[config.mk]
export PLATFORM = ihp-sg13g2
export DESIGN_NAME = anim_sequencer
export DESIGN_NICKNAME = d
export VERILOG_FILES = /design/src/rtl/anim_pkg.sv /design/src/rtl/anim_tick_gen.sv /design/src/rtl/anim_sequencer.sv
export SDC_FILE = /design/constraint.sdc
export NUM_CORES = 1
export LEC_CHECK = 0
export ABC_AREA = 1
export BUFFER_PORTS_ARGS = -buffer_cell sg13g2_buf_2
export CORE_MARGIN = 18
export CORE_UTILIZATION = 50
export DETAILED_ROUTE_END_ITERATION = 10
export HOLD_SLACK_MARGIN = 0.1
export PLACE_DENSITY = 0.8
export SLEW_MARGIN = 0
export SYNTH_ARGS = -nofsm -noshare
export SYNTH_HDL_FRONTEND = slang
export SYNTH_SLANG_ARGS = --single-unit
[constraint.sdc]
create_clock -name i_clk -period 1.7 [get_ports i_clk]
set_clock_uncertainty 0.05 [all_clocks]
set_input_delay 0.34 -clock i_clk [delete_from_list [all_inputs] [get_ports i_clk]]
set_output_delay 0.34 -clock i_clk [all_outputs]
set_load 0.005 [all_outputs]
[src/rtl/anim_pkg.sv]
// -----------------------------------------------------------------------------
// anim_pkg
// Shared definitions for the per-player animation sequencer:
//   - sprite frame codes consumed by the renderer's ROM select
//   - character_state / move_state input encodings
//   - FSM state enum
//   - helpers that classify states and map state/frame/phase to a frame code
// Optional feature macro used by the sequencer: ANIM_INJURED_EN.
// -----------------------------------------------------------------------------
package anim_pkg;

  localparam logic [3:0] SPR_STAND  = 4'd0;
  localparam logic [3:0] SPR_WALK_F = 4'd1;
  localparam logic [3:0] SPR_WALK_B = 4'd2;
  localparam logic [3:0] SPR_PUNCH1 = 4'd3;
  localparam logic [3:0] SPR_PUNCH2 = 4'd4;
  localparam logic [3:0] SPR_PUNCH3 = 4'd5;
  localparam logic [3:0] SPR_SP1    = 4'd6;
  localparam logic [3:0] SPR_SP2    = 4'd7;
  localparam logic [3:0] SPR_SP3    = 4'd8;
  localparam logic [3:0] SPR_INJ1   = 4'd9;
  localparam logic [3:0] SPR_INJ2   = 4'd10;
  localparam logic [3:0] SPR_INJ3   = 4'd11;
  localparam logic [3:0] SPR_JUMP   = 4'd12;

  localparam logic [2:0] CS_NORMAL  = 3'b000;
  localparam logic [2:0] CS_PUNCH   = 3'b001;
  localparam logic [2:0] CS_SPECIAL = 3'b010;

  localparam logic [1:0] MV_FWD     = 2'b01;
  localparam logic [1:0] MV_BWD     = 2'b10;

  localparam logic [1:0] LAST_FRAME = 2'd2;

  typedef enum logic [2:0] {
    ST_IDLE    = 3'd0,
    ST_WALK_F  = 3'd1,
    ST_WALK_B  = 3'd2,
    ST_AIR     = 3'd3,
    ST_PUNCH   = 3'd4,
    ST_SPECIAL = 3'd5,
    ST_INJURED = 3'd6
  } anim_state_t;

  // One-shot states hold the lock and ignore locomotion until they finish.
  function automatic logic is_oneshot(input anim_state_t s);
    return (s == ST_PUNCH) || (s == ST_SPECIAL) || (s == ST_INJURED);
  endfunction

  function automatic logic [3:0] sprite_code(input anim_state_t s,
                                             input logic [1:0] frame,
                                             input logic       phase);
    logic [3:0] code;
    case (s)
      ST_WALK_F:  code = phase ? SPR_WALK_F : SPR_STAND;
      ST_WALK_B:  code = phase ? SPR_WALK_B : SPR_STAND;
      ST_AIR:     code = SPR_JUMP;
      ST_PUNCH:   code = SPR_PUNCH1 + {2'b00, frame};
      ST_SPECIAL: code = SPR_SP1 + {2'b00, frame};
      ST_INJURED: code = SPR_INJ1 + {2'b00, frame};
      default:    code = SPR_STAND;
    endcase
    return code;
  endfunction

endpackage

[src/rtl/anim_tick_gen.sv]
// -----------------------------------------------------------------------------
// anim_tick_gen
// Animation frame tick. Counts 0 .. TICK_DIV-1 and flags the last count;
// a clear restarts the count so a new sequence always gets a full first frame.
// Ports:
//   i_clk    system clock
//   i_rst_n  asynchronous active-low reset
//   i_clear  restart count at 0 on the next edge
//   o_tick   high while count == TICK_DIV-1
// -----------------------------------------------------------------------------
module anim_tick_gen #(
  parameter int TICK_DIV = 12_500_000
) (
  input  logic i_clk,
  input  logic i_rst_n,
  input  logic i_clear,
  output logic o_tick
);

  localparam int             CW   = $clog2(TICK_DIV);
  localparam logic [CW-1:0]  LAST = CW'(TICK_DIV - 1);

  logic [CW-1:0] r_count;

  assign o_tick = (r_count == LAST);

  always_ff @(posedge i_clk or negedge i_rst_n) begin
    if (!i_rst_n) begin
      r_count <= '0;
    end else if (i_clear || o_tick) begin
      r_count <= '0;
    end else begin
      r_count <= r_count + 1'b1;
    end
  end

endmodule

[src/rtl/anim_sequencer.sv]
// -----------------------------------------------------------------------------
// anim_sequencer
// Per-player animation controller: turns game-logic inputs into a registered
// sprite frame code advanced on a fixed frame tick. Attack and injury
// animations play exactly once, reporting completion with anim_done.
// Optional feature: define ANIM_INJURED_EN to honour hit and enable INJURED.
// Ports:
//   i_clk              system clock
//   i_rst_n            asynchronous active-low reset
//   i_character_state  000 normal, 001 punch, 010 special (others = normal)
//   i_move_state       00/11 still, 01 forward, 10 backward
//   i_in_air           player airborne
//   i_hit              single-cycle strike pulse
//   o_sprite_sel       frame code for the renderer ROM mux
//   o_lock             high while a one-shot animation runs
//   o_anim_done        one-cycle pulse on the final tick of a one-shot
//
// state      | meaning
// -----------+-------------------------------------------------------
// ST_IDLE    | standing still on the ground
// ST_WALK_F  | walking forward, STAND/WALK_F alternate per tick
// ST_WALK_B  | walking backward, STAND/WALK_B alternate per tick
// ST_AIR     | airborne, JUMP frame
// ST_PUNCH   | one-shot PUNCH1..3, locked
// ST_SPECIAL | one-shot SP1..3, locked
// ST_INJURED | one-shot INJ1..3, locked (only with ANIM_INJURED_EN)
// -----------------------------------------------------------------------------
module anim_sequencer
  import anim_pkg::*;
#(
  parameter int TICK_DIV = 12_500_000
) (
  input  logic       i_clk,
  input  logic       i_rst_n,
  input  logic [2:0] i_character_state,
  input  logic [1:0] i_move_state,
  input  logic       i_in_air,
  input  logic       i_hit,
  output logic [3:0] o_sprite_sel,
  output logic       o_lock,
  output logic       o_anim_done
);

  anim_state_t r_state;
  logic [1:0]  r_frame;
  logic        r_phase;
  logic [3:0]  r_sprite_sel;
  logic        r_lock;
  logic        r_anim_done;

  anim_state_t w_state_nxt;
  anim_state_t w_loco;
  logic [1:0]  w_frame_nxt;
  logic        w_phase_nxt;
  logic        w_enter;
  logic        w_done;
  logic        w_tick;
  logic        w_hit;

`ifdef ANIM_INJURED_EN
  assign w_hit = i_hit;
`else
  logic w_unused_hit;
  assign w_unused_hit = i_hit;
  assign w_hit        = 1'b0;
`endif

  anim_tick_gen #(
    .TICK_DIV (TICK_DIV)
  ) u_tick_gen (
    .i_clk   (i_clk),
    .i_rst_n (i_rst_n),
    .i_clear (w_enter),
    .o_tick  (w_tick)
  );

  always_comb begin
    w_loco = ST_IDLE;
    if (i_in_air) begin
      w_loco = ST_AIR;
    end else if (i_move_state == MV_FWD) begin
      w_loco = ST_WALK_F;
    end else if (i_move_state == MV_BWD) begin
      w_loco = ST_WALK_B;
    end
  end

  // Next-state decision; w_enter marks any state entry (including an INJURED
  // restart) so frame, phase and the tick counter all restart together.
  always_comb begin
    w_state_nxt = r_state;
    w_frame_nxt = r_frame;
    w_phase_nxt = r_phase;
    w_enter     = 1'b0;
    w_done      = 1'b0;

    if (w_hit) begin
      w_state_nxt = ST_INJURED;
      w_enter     = 1'b1;
    end else if (!is_oneshot(r_state) && (i_character_state == CS_PUNCH)) begin
      w_state_nxt = ST_PUNCH;
      w_enter     = 1'b1;
    end else if (!is_oneshot(r_state) && (i_character_state == CS_SPECIAL)) begin
      w_state_nxt = ST_SPECIAL;
      w_enter     = 1'b1;
    end else if (is_oneshot(r_state)) begin
      if (w_tick) begin
        if (r_frame == LAST_FRAME) begin
          w_done      = 1'b1;
          w_state_nxt = w_loco;
          w_enter     = 1'b1;
        end else begin
          w_frame_nxt = r_frame + 2'd1;
        end
      end
    end else if (w_loco != r_state) begin
      w_state_nxt = w_loco;
      w_enter     = 1'b1;
    end else if (w_tick && ((r_state == ST_WALK_F) || (r_state == ST_WALK_B))) begin
      w_phase_nxt = ~r_phase;
    end

    if (w_enter) begin
      w_frame_nxt = 2'd0;
      w_phase_nxt = 1'b0;
    end
  end

  // Outputs are derived from the next state so they change on the same edge
  // as the state they describe.
  always_ff @(posedge i_clk or negedge i_rst_n) begin
    if (!i_rst_n) begin
      r_state      <= ST_IDLE;
      r_frame      <= 2'd0;
      r_phase      <= 1'b0;
      r_sprite_sel <= SPR_STAND;
      r_lock       <= 1'b0;
      r_anim_done  <= 1'b0;
    end else begin
      r_state      <= w_state_nxt;
      r_frame      <= w_frame_nxt;
      r_phase      <= w_phase_nxt;
      r_sprite_sel <= sprite_code(w_state_nxt, w_frame_nxt, w_phase_nxt);
      r_lock       <= is_oneshot(w_state_nxt);
      r_anim_done  <= w_done;
    end
  end

  assign o_sprite_sel = r_sprite_sel;
  assign o_lock       = r_lock;
  assign o_anim_done  = r_anim_done;

endmodule

[ihp-sg13g2_excerpts/config.mk]
# Excerpt of ihp-sg13g2/config.mk
# A value set with ?= is a default, which the design's own settings replace.
export DONT_USE_CELLS += \
sg13g2_lgcp_1 \
sg13g2_sighold \
sg13g2_slgcp_1 \
sg13g2_dfrbp_2
export MIN_ROUTING_LAYER    ?= Metal2
export MAX_ROUTING_LAYER    ?= Metal5
[ihp-sg13g2_excerpts/tech.lef]
# Excerpt of ihp-sg13g2/lef/sg13g2_tech.lef
LAYER Metal1
  TYPE ROUTING ;
  DIRECTION HORIZONTAL ;
  PITCH 0.42 ;
  WIDTH 0.16 ;
END Metal1
LAYER Metal2
  TYPE ROUTING ;
  DIRECTION VERTICAL ;
  PITCH 0.48 ;
  WIDTH 0.20 ;
END Metal2
LAYER Metal3
  TYPE ROUTING ;
  DIRECTION HORIZONTAL ;
  PITCH 0.42 ;
  WIDTH 0.20 ;
END Metal3
LAYER Metal4
  TYPE ROUTING ;
  DIRECTION VERTICAL ;
  PITCH 0.48 ;
  WIDTH 0.20 ;
END Metal4
LAYER Metal5
  TYPE ROUTING ;
  DIRECTION HORIZONTAL ;
  PITCH 0.42 ;
  WIDTH 0.20 ;
END Metal5
# Excerpt of ihp-sg13g2/lef/sg13g2_stdcell.lef
SITE CoreSite
  CLASS CORE ;
  SIZE 0.48 BY 3.78 ;
END CoreSite
[ihp-sg13g2_excerpts/setRC.tcl]
# Excerpt of ihp-sg13g2/setRC.tcl
# Resistance in kohm and capacitance in pF, per um of wire. Final timing uses extracted values instead.
set_layer_rc -layer Metal2 -resistance 2.53519E-03 -capacitance 1.69121E-04
set_layer_rc -layer Metal3 -resistance 1.54329E-03 -capacitance 1.82832E-04
set_layer_rc -layer Metal4 -resistance 6.31424E-04 -capacitance 1.66454E-04
set_layer_rc -layer Metal5 -resistance 6.84051E-04 -capacitance 8.57431E-05
set_wire_rc -signal -resistance 2.07259E-03 -capacitance 1.73072E-04
set_wire_rc -clock -resistance 2.48603E-03 -capacitance 1.44812E-04
[ihp-sg13g2_excerpts/cells.lib]
/* An excerpt, not the whole library; the values are those that the flow read. Cells: for some kinds
   of gate, the type with the most instances after synthesis (run 1). It also covers part of the
   worst setup path after layout (run 1). Some of that path's arcs have their delay table, with only
   the index points near the path's slews and loads. Everything else is left out. */
/* ihp-sg13g2/lib/sg13g2_stdcell_typ_1p20V_25C.lib */
library (sg13g2_stdcell_typ_1p20V_25C) {
  delay_model : table_lookup;
  capacitive_load_unit (1,pf);
  leakage_power_unit : "1pW";
  time_unit : "1ns";
  voltage_unit : "1V";
  nom_temperature : 25;
  nom_voltage : 1.2;
  operating_conditions (sg13g2_stdcell_typ_1p20V_25C) {
    process : 1;
    temperature : 25;
    voltage : 1.2;
  }
  lu_table_template (TIMING_DELAY_7x7ds1) {
    variable_1 : input_net_transition;
    variable_2 : total_output_net_capacitance;
  }
  cell (sg13g2_buf_4) {
    area : 14.5152;
    pin (X) {
      direction : "output";
      function : "A";
      timing () {
        related_pin : "A";
        timing_sense : positive_unate;
        timing_type : combinational;
        cell_fall (TIMING_DELAY_7x7ds1) {
          index_1 ("0.0186, 0.0966, 0.174");
          index_2 ("0.001, 0.0936");
          values ( \
            "0.0624446, 0.126646", \
            "0.0998451, 0.165055", \
            "0.124525, 0.191821" \
          );
        }
      }
    }
    pin (A) {
      direction : "input";
      capacitance : 0.00370215;
      rise_capacitance : 0.0038592;
      fall_capacitance : 0.00354511;
    }
  }
  cell (sg13g2_dfrbpq_1) {
    area : 48.9888;
    cell_leakage_power : 510.516;
    pin (Q) {
      direction : "output";
      function : "IQ";
    }
    pin (CLK) {
      direction : "input";
      capacitance : 0.00276968;
      rise_capacitance : 0.00296935;
      fall_capacitance : 0.00253673;
    }
    pin (D) {
      direction : "input";
      capacitance : 0.00141962;
      rise_capacitance : 0.00140953;
      fall_capacitance : 0.00142972;
    }
    pin (RESET_B) {
      direction : "input";
      capacitance : 0.00508666;
      rise_capacitance : 0.00509659;
      fall_capacitance : 0.00507838;
    }
    ff (IQ,IQN) {
      clear : "RESET_B'";
      clocked_on : "CLK";
      next_state : "D";
    }
  }
  cell (sg13g2_dfrbpq_2) {
    area : 50.8032;
    pin (Q) {
      direction : "output";
      function : "IQ";
      timing () {
        related_pin : "CLK";
        timing_sense : non_unate;
        timing_type : rising_edge;
        cell_rise (TIMING_DELAY_7x7ds1) {
          index_1 ("0.0186, 0.0966");
          index_2 ("0.001, 0.0468, 0.078");
          values ( \
            "0.167479, 0.239245, 0.282804", \
            "0.205028, 0.276785, 0.320311" \
          );
        }
      }
    }
    pin (CLK) {
      direction : "input";
      capacitance : 0.00277906;
      rise_capacitance : 0.00297907;
      fall_capacitance : 0.00254571;
    }
    pin (D) {
      direction : "input";
      capacitance : 0.00142328;
      rise_capacitance : 0.00141333;
      fall_capacitance : 0.00143324;
    }
    pin (RESET_B) {
      direction : "input";
      capacitance : 0.00513072;
      rise_capacitance : 0.00514108;
      fall_capacitance : 0.00512209;
    }
    ff (IQ,IQN) {
      clear : "RESET_B'";
      clocked_on : "CLK";
      next_state : "D";
    }
  }
  cell (sg13g2_inv_1) {
    area : 5.4432;
    cell_leakage_power : 63.0032;
    pin (Y) {
      direction : "output";
      function : "!(A)";
    }
    pin (A) {
      direction : "input";
      capacitance : 0.00286745;
      rise_capacitance : 0.0029192;
      fall_capacitance : 0.00281571;
    }
  }
  cell (sg13g2_nand4_1) {
    area : 10.8864;
    pin (Y) {
      direction : "output";
      function : "!(A*B*C*D)";
      timing () {
        related_pin : "A";
        timing_sense : negative_unate;
        timing_type : combinational;
        cell_fall (TIMING_DELAY_7x7ds1) {
          index_1 ("0.0186, 0.0966, 0.174");
          index_2 ("0.001, 0.0234");
          values ( \
            "0.0571422, 0.23621", \
            "0.0832838, 0.269501", \
            "0.101703, 0.302745" \
          );
        }
      }
    }
    pin (A) {
      direction : "input";
      capacitance : 0.00287103;
      rise_capacitance : 0.00290247;
      fall_capacitance : 0.00283958;
    }
    pin (B) {
      direction : "input";
      capacitance : 0.00301034;
      rise_capacitance : 0.00310698;
      fall_capacitance : 0.00291369;
    }
    pin (C) {
      direction : "input";
      capacitance : 0.00302907;
      rise_capacitance : 0.00313842;
      fall_capacitance : 0.00291972;
    }
    pin (D) {
      direction : "input";
      capacitance : 0.00299934;
      rise_capacitance : 0.00312127;
      fall_capacitance : 0.00287742;
    }
  }
  cell (sg13g2_nor2_1) {
    area : 7.2576;
    cell_leakage_power : 82.9235;
    pin (Y) {
      direction : "output";
      function : "!(A+B)";
    }
    pin (A) {
      direction : "input";
      capacitance : 0.00304068;
      rise_capacitance : 0.00301218;
      fall_capacitance : 0.00306918;
    }
    pin (B) {
      direction : "input";
      capacitance : 0.00291906;
      rise_capacitance : 0.00299277;
      fall_capacitance : 0.00284534;
    }
  }
  cell (sg13g2_nor2b_2) {
    area : 12.7008;
    pin (Y) {
      direction : "output";
      function : "!(A+!B_N)";
      timing () {
        related_pin : "B_N";
        timing_sense : positive_unate;
        timing_type : combinational;
        cell_rise (TIMING_DELAY_7x7ds1) {
          index_1 ("0.0186, 0.0966");
          index_2 ("0.001, 0.0468");
          values ( \
            "0.0785573, 0.213982", \
            "0.116584, 0.252127" \
          );
        }
      }
    }
    pin (A) {
      direction : "input";
      capacitance : 0.00567165;
      rise_capacitance : 0.00582798;
      fall_capacitance : 0.00551533;
    }
    pin (B_N) {
      direction : "input";
      capacitance : 0.00268047;
      rise_capacitance : 0.00272502;
      fall_capacitance : 0.00263592;
    }
  }
}
# --- Use of the excerpt's cells after synthesis (run 1) ---
synth_cell_usage:
  columns: ["cell_type", "n", "total_area_um2"]
  rows:
  - ["nor2_1", 38, 275.8]
  - ["dfrbpq_1", 35, 1714.6]
  - ["inv_1", 34, 185.1]
  - ["nand4_1", 5, 54.4]
  - ["nor2b_2", 1, 12.7]
  - ["types not in the excerpt (16)", 104, 967.1]
  - ["total", 217, 3209.7]

# --- Cell delays on the worst setup path of the routed design (run 1) ---
# Extracted parasitics: loads include the wires, and delays are computed at the effective capacitance, not at the whole load.
layout_path_start:
  path_type: "flip-flop to flip-flop"
  launch_clock_arrival_ns: 0.2240
layout_arcs:
  columns: ["cell_type", "pins", "edge_in_out", "input_wire_delay_ns", "input_transition_ns", "fanout", "load_cap_pF", "cell_delay_ns", "t_out_ns"]
  rows:
  - ["dfrbpq_2", "CLK->Q", "rise->rise", 0.0000, 0.0374, 2, 0.0138, 0.1965, 0.4205]
  - ["nand2_2", "B->Y", "rise->fall", 0.0003, 0.0415, 3, 0.0123, 0.0661, 0.4870]
  - ["nor3_2", "C->Y", "fall->rise", 0.0001, 0.0508, 3, 0.0109, 0.1012, 0.5882]
  - ["nand4_1", "A->Y", "rise->fall", 0.0001, 0.1041, 2, 0.0084, 0.1469, 0.7352]
  - ["nor3_2", "C->Y", "fall->rise", 0.0000, 0.1369, 2, 0.0066, 0.1043, 0.8396]
  - ["nand4_1", "A->Y", "rise->fall", 0.0000, 0.0934, 2, 0.0096, 0.1531, 0.9927]
  - ["nor3_2", "C->Y", "fall->rise", 0.0001, 0.1420, 2, 0.0102, 0.1228, 1.1156]
  - ["nand3_1", "C->Y", "rise->fall", 0.0001, 0.1130, 1, 0.0066, 0.1222, 1.2379]
  - ["buf_4", "A->X", "fall->fall", 0.0001, 0.0820, 3, 0.0167, 0.1038, 1.3418]
  - ["nor3_2", "C->Y", "fall->rise", 0.0001, 0.0291, 4, 0.0183, 0.1279, 1.4698]
  - ["nand2_2", "A->Y", "rise->fall", 0.0001, 0.1530, 2, 0.0093, 0.0823, 1.5522]
  - ["nand2b_2", "B->Y", "fall->rise", 0.0000, 0.0599, 1, 0.0040, 0.0352, 1.5875]
  - ["nor2b_2", "B_N->Y", "rise->rise", 0.0000, 0.0280, 1, 0.0020, 0.0862, 1.6738]
layout_capture:
  arrival_ns: 1.6738
  t_required_ns: 1.7634
  setup_slack_ns: 0.0896

==> flow_metrics.tcl, run 1 <==
set metrics [dict create \
    worstHoldPathCells 1 \
    clock_latency_ns 0.23 \
    taps 0 \
    setup_viol 0 \
    fin_crit_sh_pct 94.73 \
    areaGrowthSynthToFinish_pct 17.69 \
    cts.reportedPaths.clkPinSlew_ns 0.04 \
    netlist_instances 217 \
    hold_path.class "flip-flop to flip-flop" \
    fillerInstances 331 \
    boundaryPins 15 \
    track_usage_pct 5.269 \
    ys_warn_count 1 \
    vdd_ir_drop_max_uv 3032 \
    mappedNetlistArea_mm2 0.003210 \
    overflow 0 \
    worst-endpoint-required_ns 1.76 \
    power_frac_comb_pct 19.1 \
    status "completed" \
    numCtsBuffers 9 \
    p_switching_uw 574.9 \
    core-area_mm2 0.006024 \
    worstSetupEndpointType "flip-flop" \
    rsz0062_at_grt "true" \
    r2r_setup_slack_ns 0.09 \
    total_power_mw 2.495 \
    rows 20 \
    r2r_cells 12 \
    setup_ws_ns 0.08957 \
    period_minus_slack_ns 1.610 \
    detailed_place_hpwl_um 3548 \
    cp_data_arrival_time_ns 1.67 \
    cp_max_fo 4 \
    hold_ws_ns 0.2155 \
    max-slew-margin-rel_pct 91.17 \
    fin_area_mm2 0.003778 \
    ant_nets 0 \
    drv_fanout 0 \
    dpl_cell_area_mm2 0.003514 \
    hp-start "u_tick_gen.r_count[0]" \
    whs_endpoint "u_tick_gen.r_count[0]" \
    hold_viol_final 0 \
    final_core_util_pct 62.71 \
    ys_ff_latch 35 \
    slew_viol_final 0 \
    crit_type "flip-flop to flip-flop" \
    vias 1492 \
    clkSinkCount 35 \
    nNetsFinal 283 \
    timing.setup.tns_ns 0 \
    power.leakage_nw 158.1 \
    dp.cells 255 \
    layout-drive-gt1-share_pct 18.41 \
    p_sw_share_pct 23.04 \
    drc 0 \
    synth.avg_cell_area_um2 14.79 \
    cts.root.buffer_cell "buf_4" \
    portBuffers 13 \
    die_w_um 116.1 \
    die_area_mm2 0.01348 \
    place_congestion 0.4759 \
    n_antenna_cell 0 \
    viasPerCell 5.386 \
    grt_max_degree 9 \
    synth_nets 226 \
    cts_max_path_buffers 2 \
    worst_slew_pin_slew_ns 0.2215 \
    cellInternalPower_mw 1.920 \
    routedWlPerCell_um 17.17 \
    layout.cells.non_filler 277 \
    drtIter0Drc 44 \
    ys_types 21 \
    routed_wl_um 4757 \
    grt_pass1_vias 1489 \
    clkPwrFrac_pct 15.8 \
    dr.pass1.iters 4 \
    worstReg2RegEnd "u_tick_gen.r_count[23]" \
    timing.rr.start "u_tick_gen.r_count[1]" \
    start_util_pct 53.28 \
    power_density_mw_per_mm2 660.5 \
    grt_pass1_wl_um 7891 \
    cap_violations 0 \
    cts_tree "done" \
    worst_setup_path_start_kind "flip-flop" \
    cts.htree.levels 3 \
    synth-seq-area-share_pct 53.42 \
    antenna_found_initial 0 \
    power.share.sequential_pct 65.1 \
    timing.fmax_mhz 621.0 \
    die_h_um 116.1 \
    place_ws_ns -0.001769 \
]
[worst max-delay path, cell delays in order, from the launching register on]
cell and delay [ns]:
dfrbpq_2 0.20, nand2_2 0.07, nor3_2 0.10, nand4_1 0.15, nor3_2 0.10, nand4_1 0.15, nor3_2 0.12, nand3_1 0.12
buf_4 0.10, nor3_2 0.13, nand2_2 0.08, nand2b_2 0.04, nor2b_2 0.09
[placed cells by master (no fill, tap or decap)]
master	n
a21oi_1	1
nand3b_1	2
nand2b_2	1
buf_2	17
inv_1	38
and3_1	1
xnor2_1	2
buf_1	30
nor2_2	6
inv_2	2
nor2b_2	2
nand4_1	5
buf_4	10
nand2_2	6
o21ai_1	8
dfrbpq_2	2
nor3_2	5
nor2b_1	6
nand3_1	12
nor2_1	34
nand2_1	25
dfrbpq_1	33
xor2_1	2
nor3_1	27
[metal layers]
| layer | global-route usage, % | vias to the layer above | routed length (µm) |
|---|---|---|---|
| Metal5 | 0 | - | 9 |
| Metal2 | 13.79 | 639 | 2714 |
| Metal4 | 0 | 2 | 53 |
| Metal3 | 8.032 | 14 | 1980 |
| Metal1 | - | 837 | - |
[cells by family after synthesis]
group / after synthesis / share of synthesized area [%]
flip-flops: 35 / 53.42
buffers and inverters: 37 / 6.444
AND/OR/NAND/NOR: 132 / 35.78
XOR/XNOR: 4 / 1.809
AO/OA/AOI/OAI: 9 / 2.544
[what timing repair did]
item | in CTS | in global routing
setup endpoints to repair | 0 | 22
resized for setup | 0 | 13
hold buffers | 0 | 0
setup buffers | 0 | 8
[synth_stat cells]
cell,instances,area (µm²)
nand3_1,12,108.9
nor2_2,2,21.77
nor2b_2,1,12.70
xnor2_1,2,29.03
nor2_1,38,275.8
nand2_2,2,21.77
nor3_2,5,81.65
inv_1,34,185.1
nand2_1,29,210.5
nand4_1,5,54.43
dfrbpq_1,35,1715
xor2_1,2,29.03
nand2b_2,1,14.52
nor3_1,27,244.9
a21oi_1,1,9.072
buf_1,2,14.52
inv_2,1,7.258
o21ai_1,8,72.58
and3_1,1,12.70
nor2b_1,7,63.50
nand3b_1,2,25.40
[sequential cells by signal (all words and copies together), names as in the netlist]
| name | flops |
|---|---|
| u_tick_gen.r_count | 24 |
| o_sprite_sel | 4 |
| r_frame | 2 |
| r_state | 2 |
| o_anim_done | 1 |
| o_lock | 1 |
| r_phase | 1 |
[worst max-delay path by stage]
stage                                startpoint                      to  slack, ns  depth (start not counted)
after floorplan           u_tick_gen.r_count[0]  u_tick_gen.r_count[23]       0.03                         11
after global placement          i_move_state[0]         o_sprite_sel[1]       0.02                         14
after detailed placement        i_move_state[0]         o_sprite_sel[1]     -0.002                         14
after CTS                 u_tick_gen.r_count[1]         o_sprite_sel[1]       0.04                         16
after global routing      u_tick_gen.r_count[1]  u_tick_gen.r_count[23]      -0.06                         12
final                     u_tick_gen.r_count[1]  u_tick_gen.r_count[23]       0.09                         12
[final cells by class]
type	instances	area, µm²	share of cell area [%]
timing repair buffer	48	386.5	10.23
clock buffer	9	130.6	3.458
clock inverter	5	27.22	0.7205
multi-input combinational	145	1321	34.97
sequential	35	1718	45.49
inverter	35	194.1	5.139
[power by group through the flow]
stage / sequential [mW] / combinational [mW] / clock [mW]
3_5_place_dp: 1.63 / 0.456 / 0
5_1_grt: 1.65 / 0.551 / 0.443
2_1_floorplan: 1.60 / 0.324 / 0
6_report: 1.62 / 0.476 / 0.395
3_3_place_gp: 1.62 / 0.442 / 0
4_1_cts: 1.62 / 0.464 / 0.405
Note: power is estimated with default switching activity, not from simulation.
==> run 2, diff against run 1 <==
--- a/config.mk
+++ b/config.mk
@@ -10,6 +10,7 @@
 export CORE_MARGIN = 18
 export CORE_UTILIZATION = 50
 export DETAILED_ROUTE_END_ITERATION = 10
+export GPL_TIMING_DRIVEN = 0
 export HOLD_SLACK_MARGIN = 0.1
 export PLACE_DENSITY = 0.8
 export SLEW_MARGIN = 0
==> run 2 against run 1 <==
The run now ends with negative setup slack unresolved. Critical path type unchanged. Highest routed layer is now Metal4. First-iteration DRC count up 91%. Setup slack worse by 0.16 ns. Sequential cell count did not move. Final area increased by 9.6%. Final cell count rose by 11%.
==> flow_metrics.tcl, run 2 (synthesized netlist as in run 1, its figures left out) <==
set metrics [dict create \
    crit_path_frequent_cell "nor3_2" \
    cp_data_arrival_time_ns 1.82 \
    overflow 0 \
    ant_nets 0 \
    power.share.sequential_pct 62.8 \
    timing.fmax_mhz 565.8 \
    die_area_mm2 0.01348 \
    total_power_mw 2.602 \
    grt_pass1_vias 1669 \
    setup_ws_ns -0.06744 \
    worstHoldPathCells 1 \
    r2r_setup_slack_ns -0.07 \
    die_w_um 116.1 \
    die_h_um 116.1 \
    grt_max_degree 9 \
    rows 20 \
    setup_viol 7 \
    cts.reportedPaths.clkPinSlew_ns 0.04 \
    fillerInstances 276 \
    layout-drive-gt1-share_pct 28.99 \
    final_common_cell "buf_1" \
    slowest_delay_ns 0.19 \
    cts_tree "done" \
    clkSinkCount 35 \
    n_antenna_cell 0 \
    vias 1703 \
    numCtsBuffers 9 \
    violations "negative setup slack" \
    r2r_cells 12 \
    worst_slew_pin_slew_ns 0.2379 \
    routedWlPerCell_um 19.80 \
    worst-endpoint-required_ns 1.76 \
    detailed_place_hpwl_um 3553 \
    largest_reg_flops 24 \
    slew_viol_final 0 \
    period_minus_slack_ns 1.767 \
    cts_max_path_buffers 2 \
    cellInternalPower_mw 1.974 \
    drtIter0Drc 84 \
    grt_pass1_wl_um 9424 \
    slowest_stage "dfrbpq_2" \
    clock_latency_ns 0.22 \
    drc 0 \
    crit_type "flip-flop to flip-flop" \
    cap_violations 0 \
    boundaryPins 15 \
    final_core_util_pct 68.70 \
    worstReg2RegEnd "u_tick_gen.r_count[22]" \
    areaGrowthSynthToFinish_pct 28.94 \
    hp-start "r_frame[0]" \
    start_util_pct 53.28 \
    nNetsFinal 313 \
    fin_crit_sh_pct 104.0 \
    cts_hold_buf 0 \
    power.leakage_nw 147.4 \
    antenna_found_initial 0 \
    cts.htree.levels 3 \
    core-area_mm2 0.006024 \
    routed_wl_um 6078 \
    vdd_ir_drop_max_uv 3403 \
    timing.rr.start "u_tick_gen.r_count[0]" \
    crit_chain "nand2_2 -> nor3_2 -> buf_2 -> nand4_1 -> nor3_2 -> nand4_1 -> nor3_2 -> nand3_1 -> nor3_2 -> buf_1 -> o21ai_1 -> nor2b_1" \
    max-slew-margin-rel_pct 90.51 \
    whs_endpoint "o_anim_done" \
    p_sw_share_pct 24.12 \
    portBuffers 13 \
    clkPwrFrac_pct 15.1 \
    p_switching_uw 627.6 \
    cts.root.buffer_cell "buf_4" \
    dr.pass1.iters 4 \
    track_usage_pct 6.308 \
    largest-register "u_tick_gen.r_count" \
    cp_max_fo 4 \
    place_congestion 0.4795 \
    drv_fanout 0 \
    hold_path.class "flip-flop to flip-flop" \
    hold_viol_final 0 \
    worstSetupEndpointType "flip-flop" \
    power_frac_comb_pct 22.0 \
    taps 0 \
    viasPerCell 5.547 \
    timing.setup.tns_ns -0.3135 \
    power_density_mw_per_mm2 628.8 \
    rsz0062_at_grt "true" \
    layout_common_cells "buf_1, inv_1, nor2_1, dfrbpq_1, buf_2" \
    worst_setup_path_start_kind "flip-flop" \
    status "finished with violations" \
]
==> run 2: cell types whose count changed in the layout (fill, tap and decap cells not counted), moves of 3 or more <==
| cell | change |
|---|---|
| nor3_2 | +4 |
| inv_1 | -7 |
| nor2b_2 | +3 |
| nor2b_1 | -3 |
| buf_8 | +3 |
| buf_1 | +15 |
| nand2_2 | +3 |
| nor2_1 | -3 |
| nor3_1 | -4 |
| nand2_1 | -3 |
| inv_2 | +7 |
| nor2_2 | +3 |
| buf_2 | +13 |
==> run 2: worst max-delay path: cells and delay by family, from the launching register on <==
family                 cells  cell delay (ns)
AO/OA/AOI/OAI              1             0.06
buffers and inverters      2             0.22
flip-flops                 1             0.19
AND/OR/NAND/NOR            9             1.13
==> run 2: area by class of cell <==
| type | count | area [µm²] | area share (%) |
|---|---|---|---|
| Timing Repair Buffer | 76 | 651.4 | 15.74 |
| Multi-Input combinational cell | 145 | 1383 | 33.41 |
| Clock inverter | 5 | 27.22 | 0.6576 |
| Inverter | 35 | 206.8 | 4.998 |
| Clock buffer | 9 | 130.6 | 3.157 |
| Buffer | 2 | 18.14 | 0.4384 |
| Sequential cell | 35 | 1722 | 41.60 |
==> run 2: worst max-delay path by stage <==
stage / from / endpoint / slack [ns] / cells past startpoint
5_1_grt: u_tick_gen.r_count[1] / u_tick_gen.r_count[21] / -0.20 / 13
3_3_place_gp: u_tick_gen.r_count[0] / u_tick_gen.r_count[23] / -0.21 / 11
3_5_place_dp: u_tick_gen.r_count[0] / u_tick_gen.r_count[23] / -0.25 / 11
6_report: u_tick_gen.r_count[0] / u_tick_gen.r_count[22] / -0.07 / 12
2_1_floorplan: u_tick_gen.r_count[0] / u_tick_gen.r_count[23] / 0.03 / 11
4_1_cts: u_tick_gen.r_count[0] / u_tick_gen.r_count[23] / -0.07 / 11
==> run 2: power by group through the flow <==
stage | registers, mW | logic, mW | clock network, mW
after floorplan | 1.60 | 0.324 | 0
after global placement | 1.62 | 0.419 | 0
after detailed placement | 1.63 | 0.439 | 0
after CTS | 1.62 | 0.490 | 0.402
after global routing | 1.66 | 0.652 | 0.440
final | 1.64 | 0.573 | 0.394
==> run 2: per-layer routing <==
metal | up-vias | wire length, µm | global-route usage, %
Metal1 | 899 | - | -
Metal2 | 740 | 3248 | 16.13
Metal3 | 64 | 2479 | 9.722
Metal4 | 0 | 350 | 0.2438
Metal5 | - | 0 | 0
==> run 2: what timing repair did <==
item / CTS / global route
endpoints found under the hold margin: 0 / 0
pin swaps: 9 / 19
setup buffers: 40 / 26
gates resized for setup: 11 / 47
setup endpoints to repair: 21 / 29
==> run 2: metrics by stage <==
stage               cell area, µm²  setup slack, ns  hold WS, ns  cells
finish                        4139         -0.06744       0.2476    307
global placement              3328          -0.2085       0.2186    230
floorplan                     3210          0.03352       0.1981    217
detailed placement            3386          -0.2504       0.2326    238
CTS                           3866         -0.06802       0.2478    292
global route                  4139          -0.2017       0.2799    307
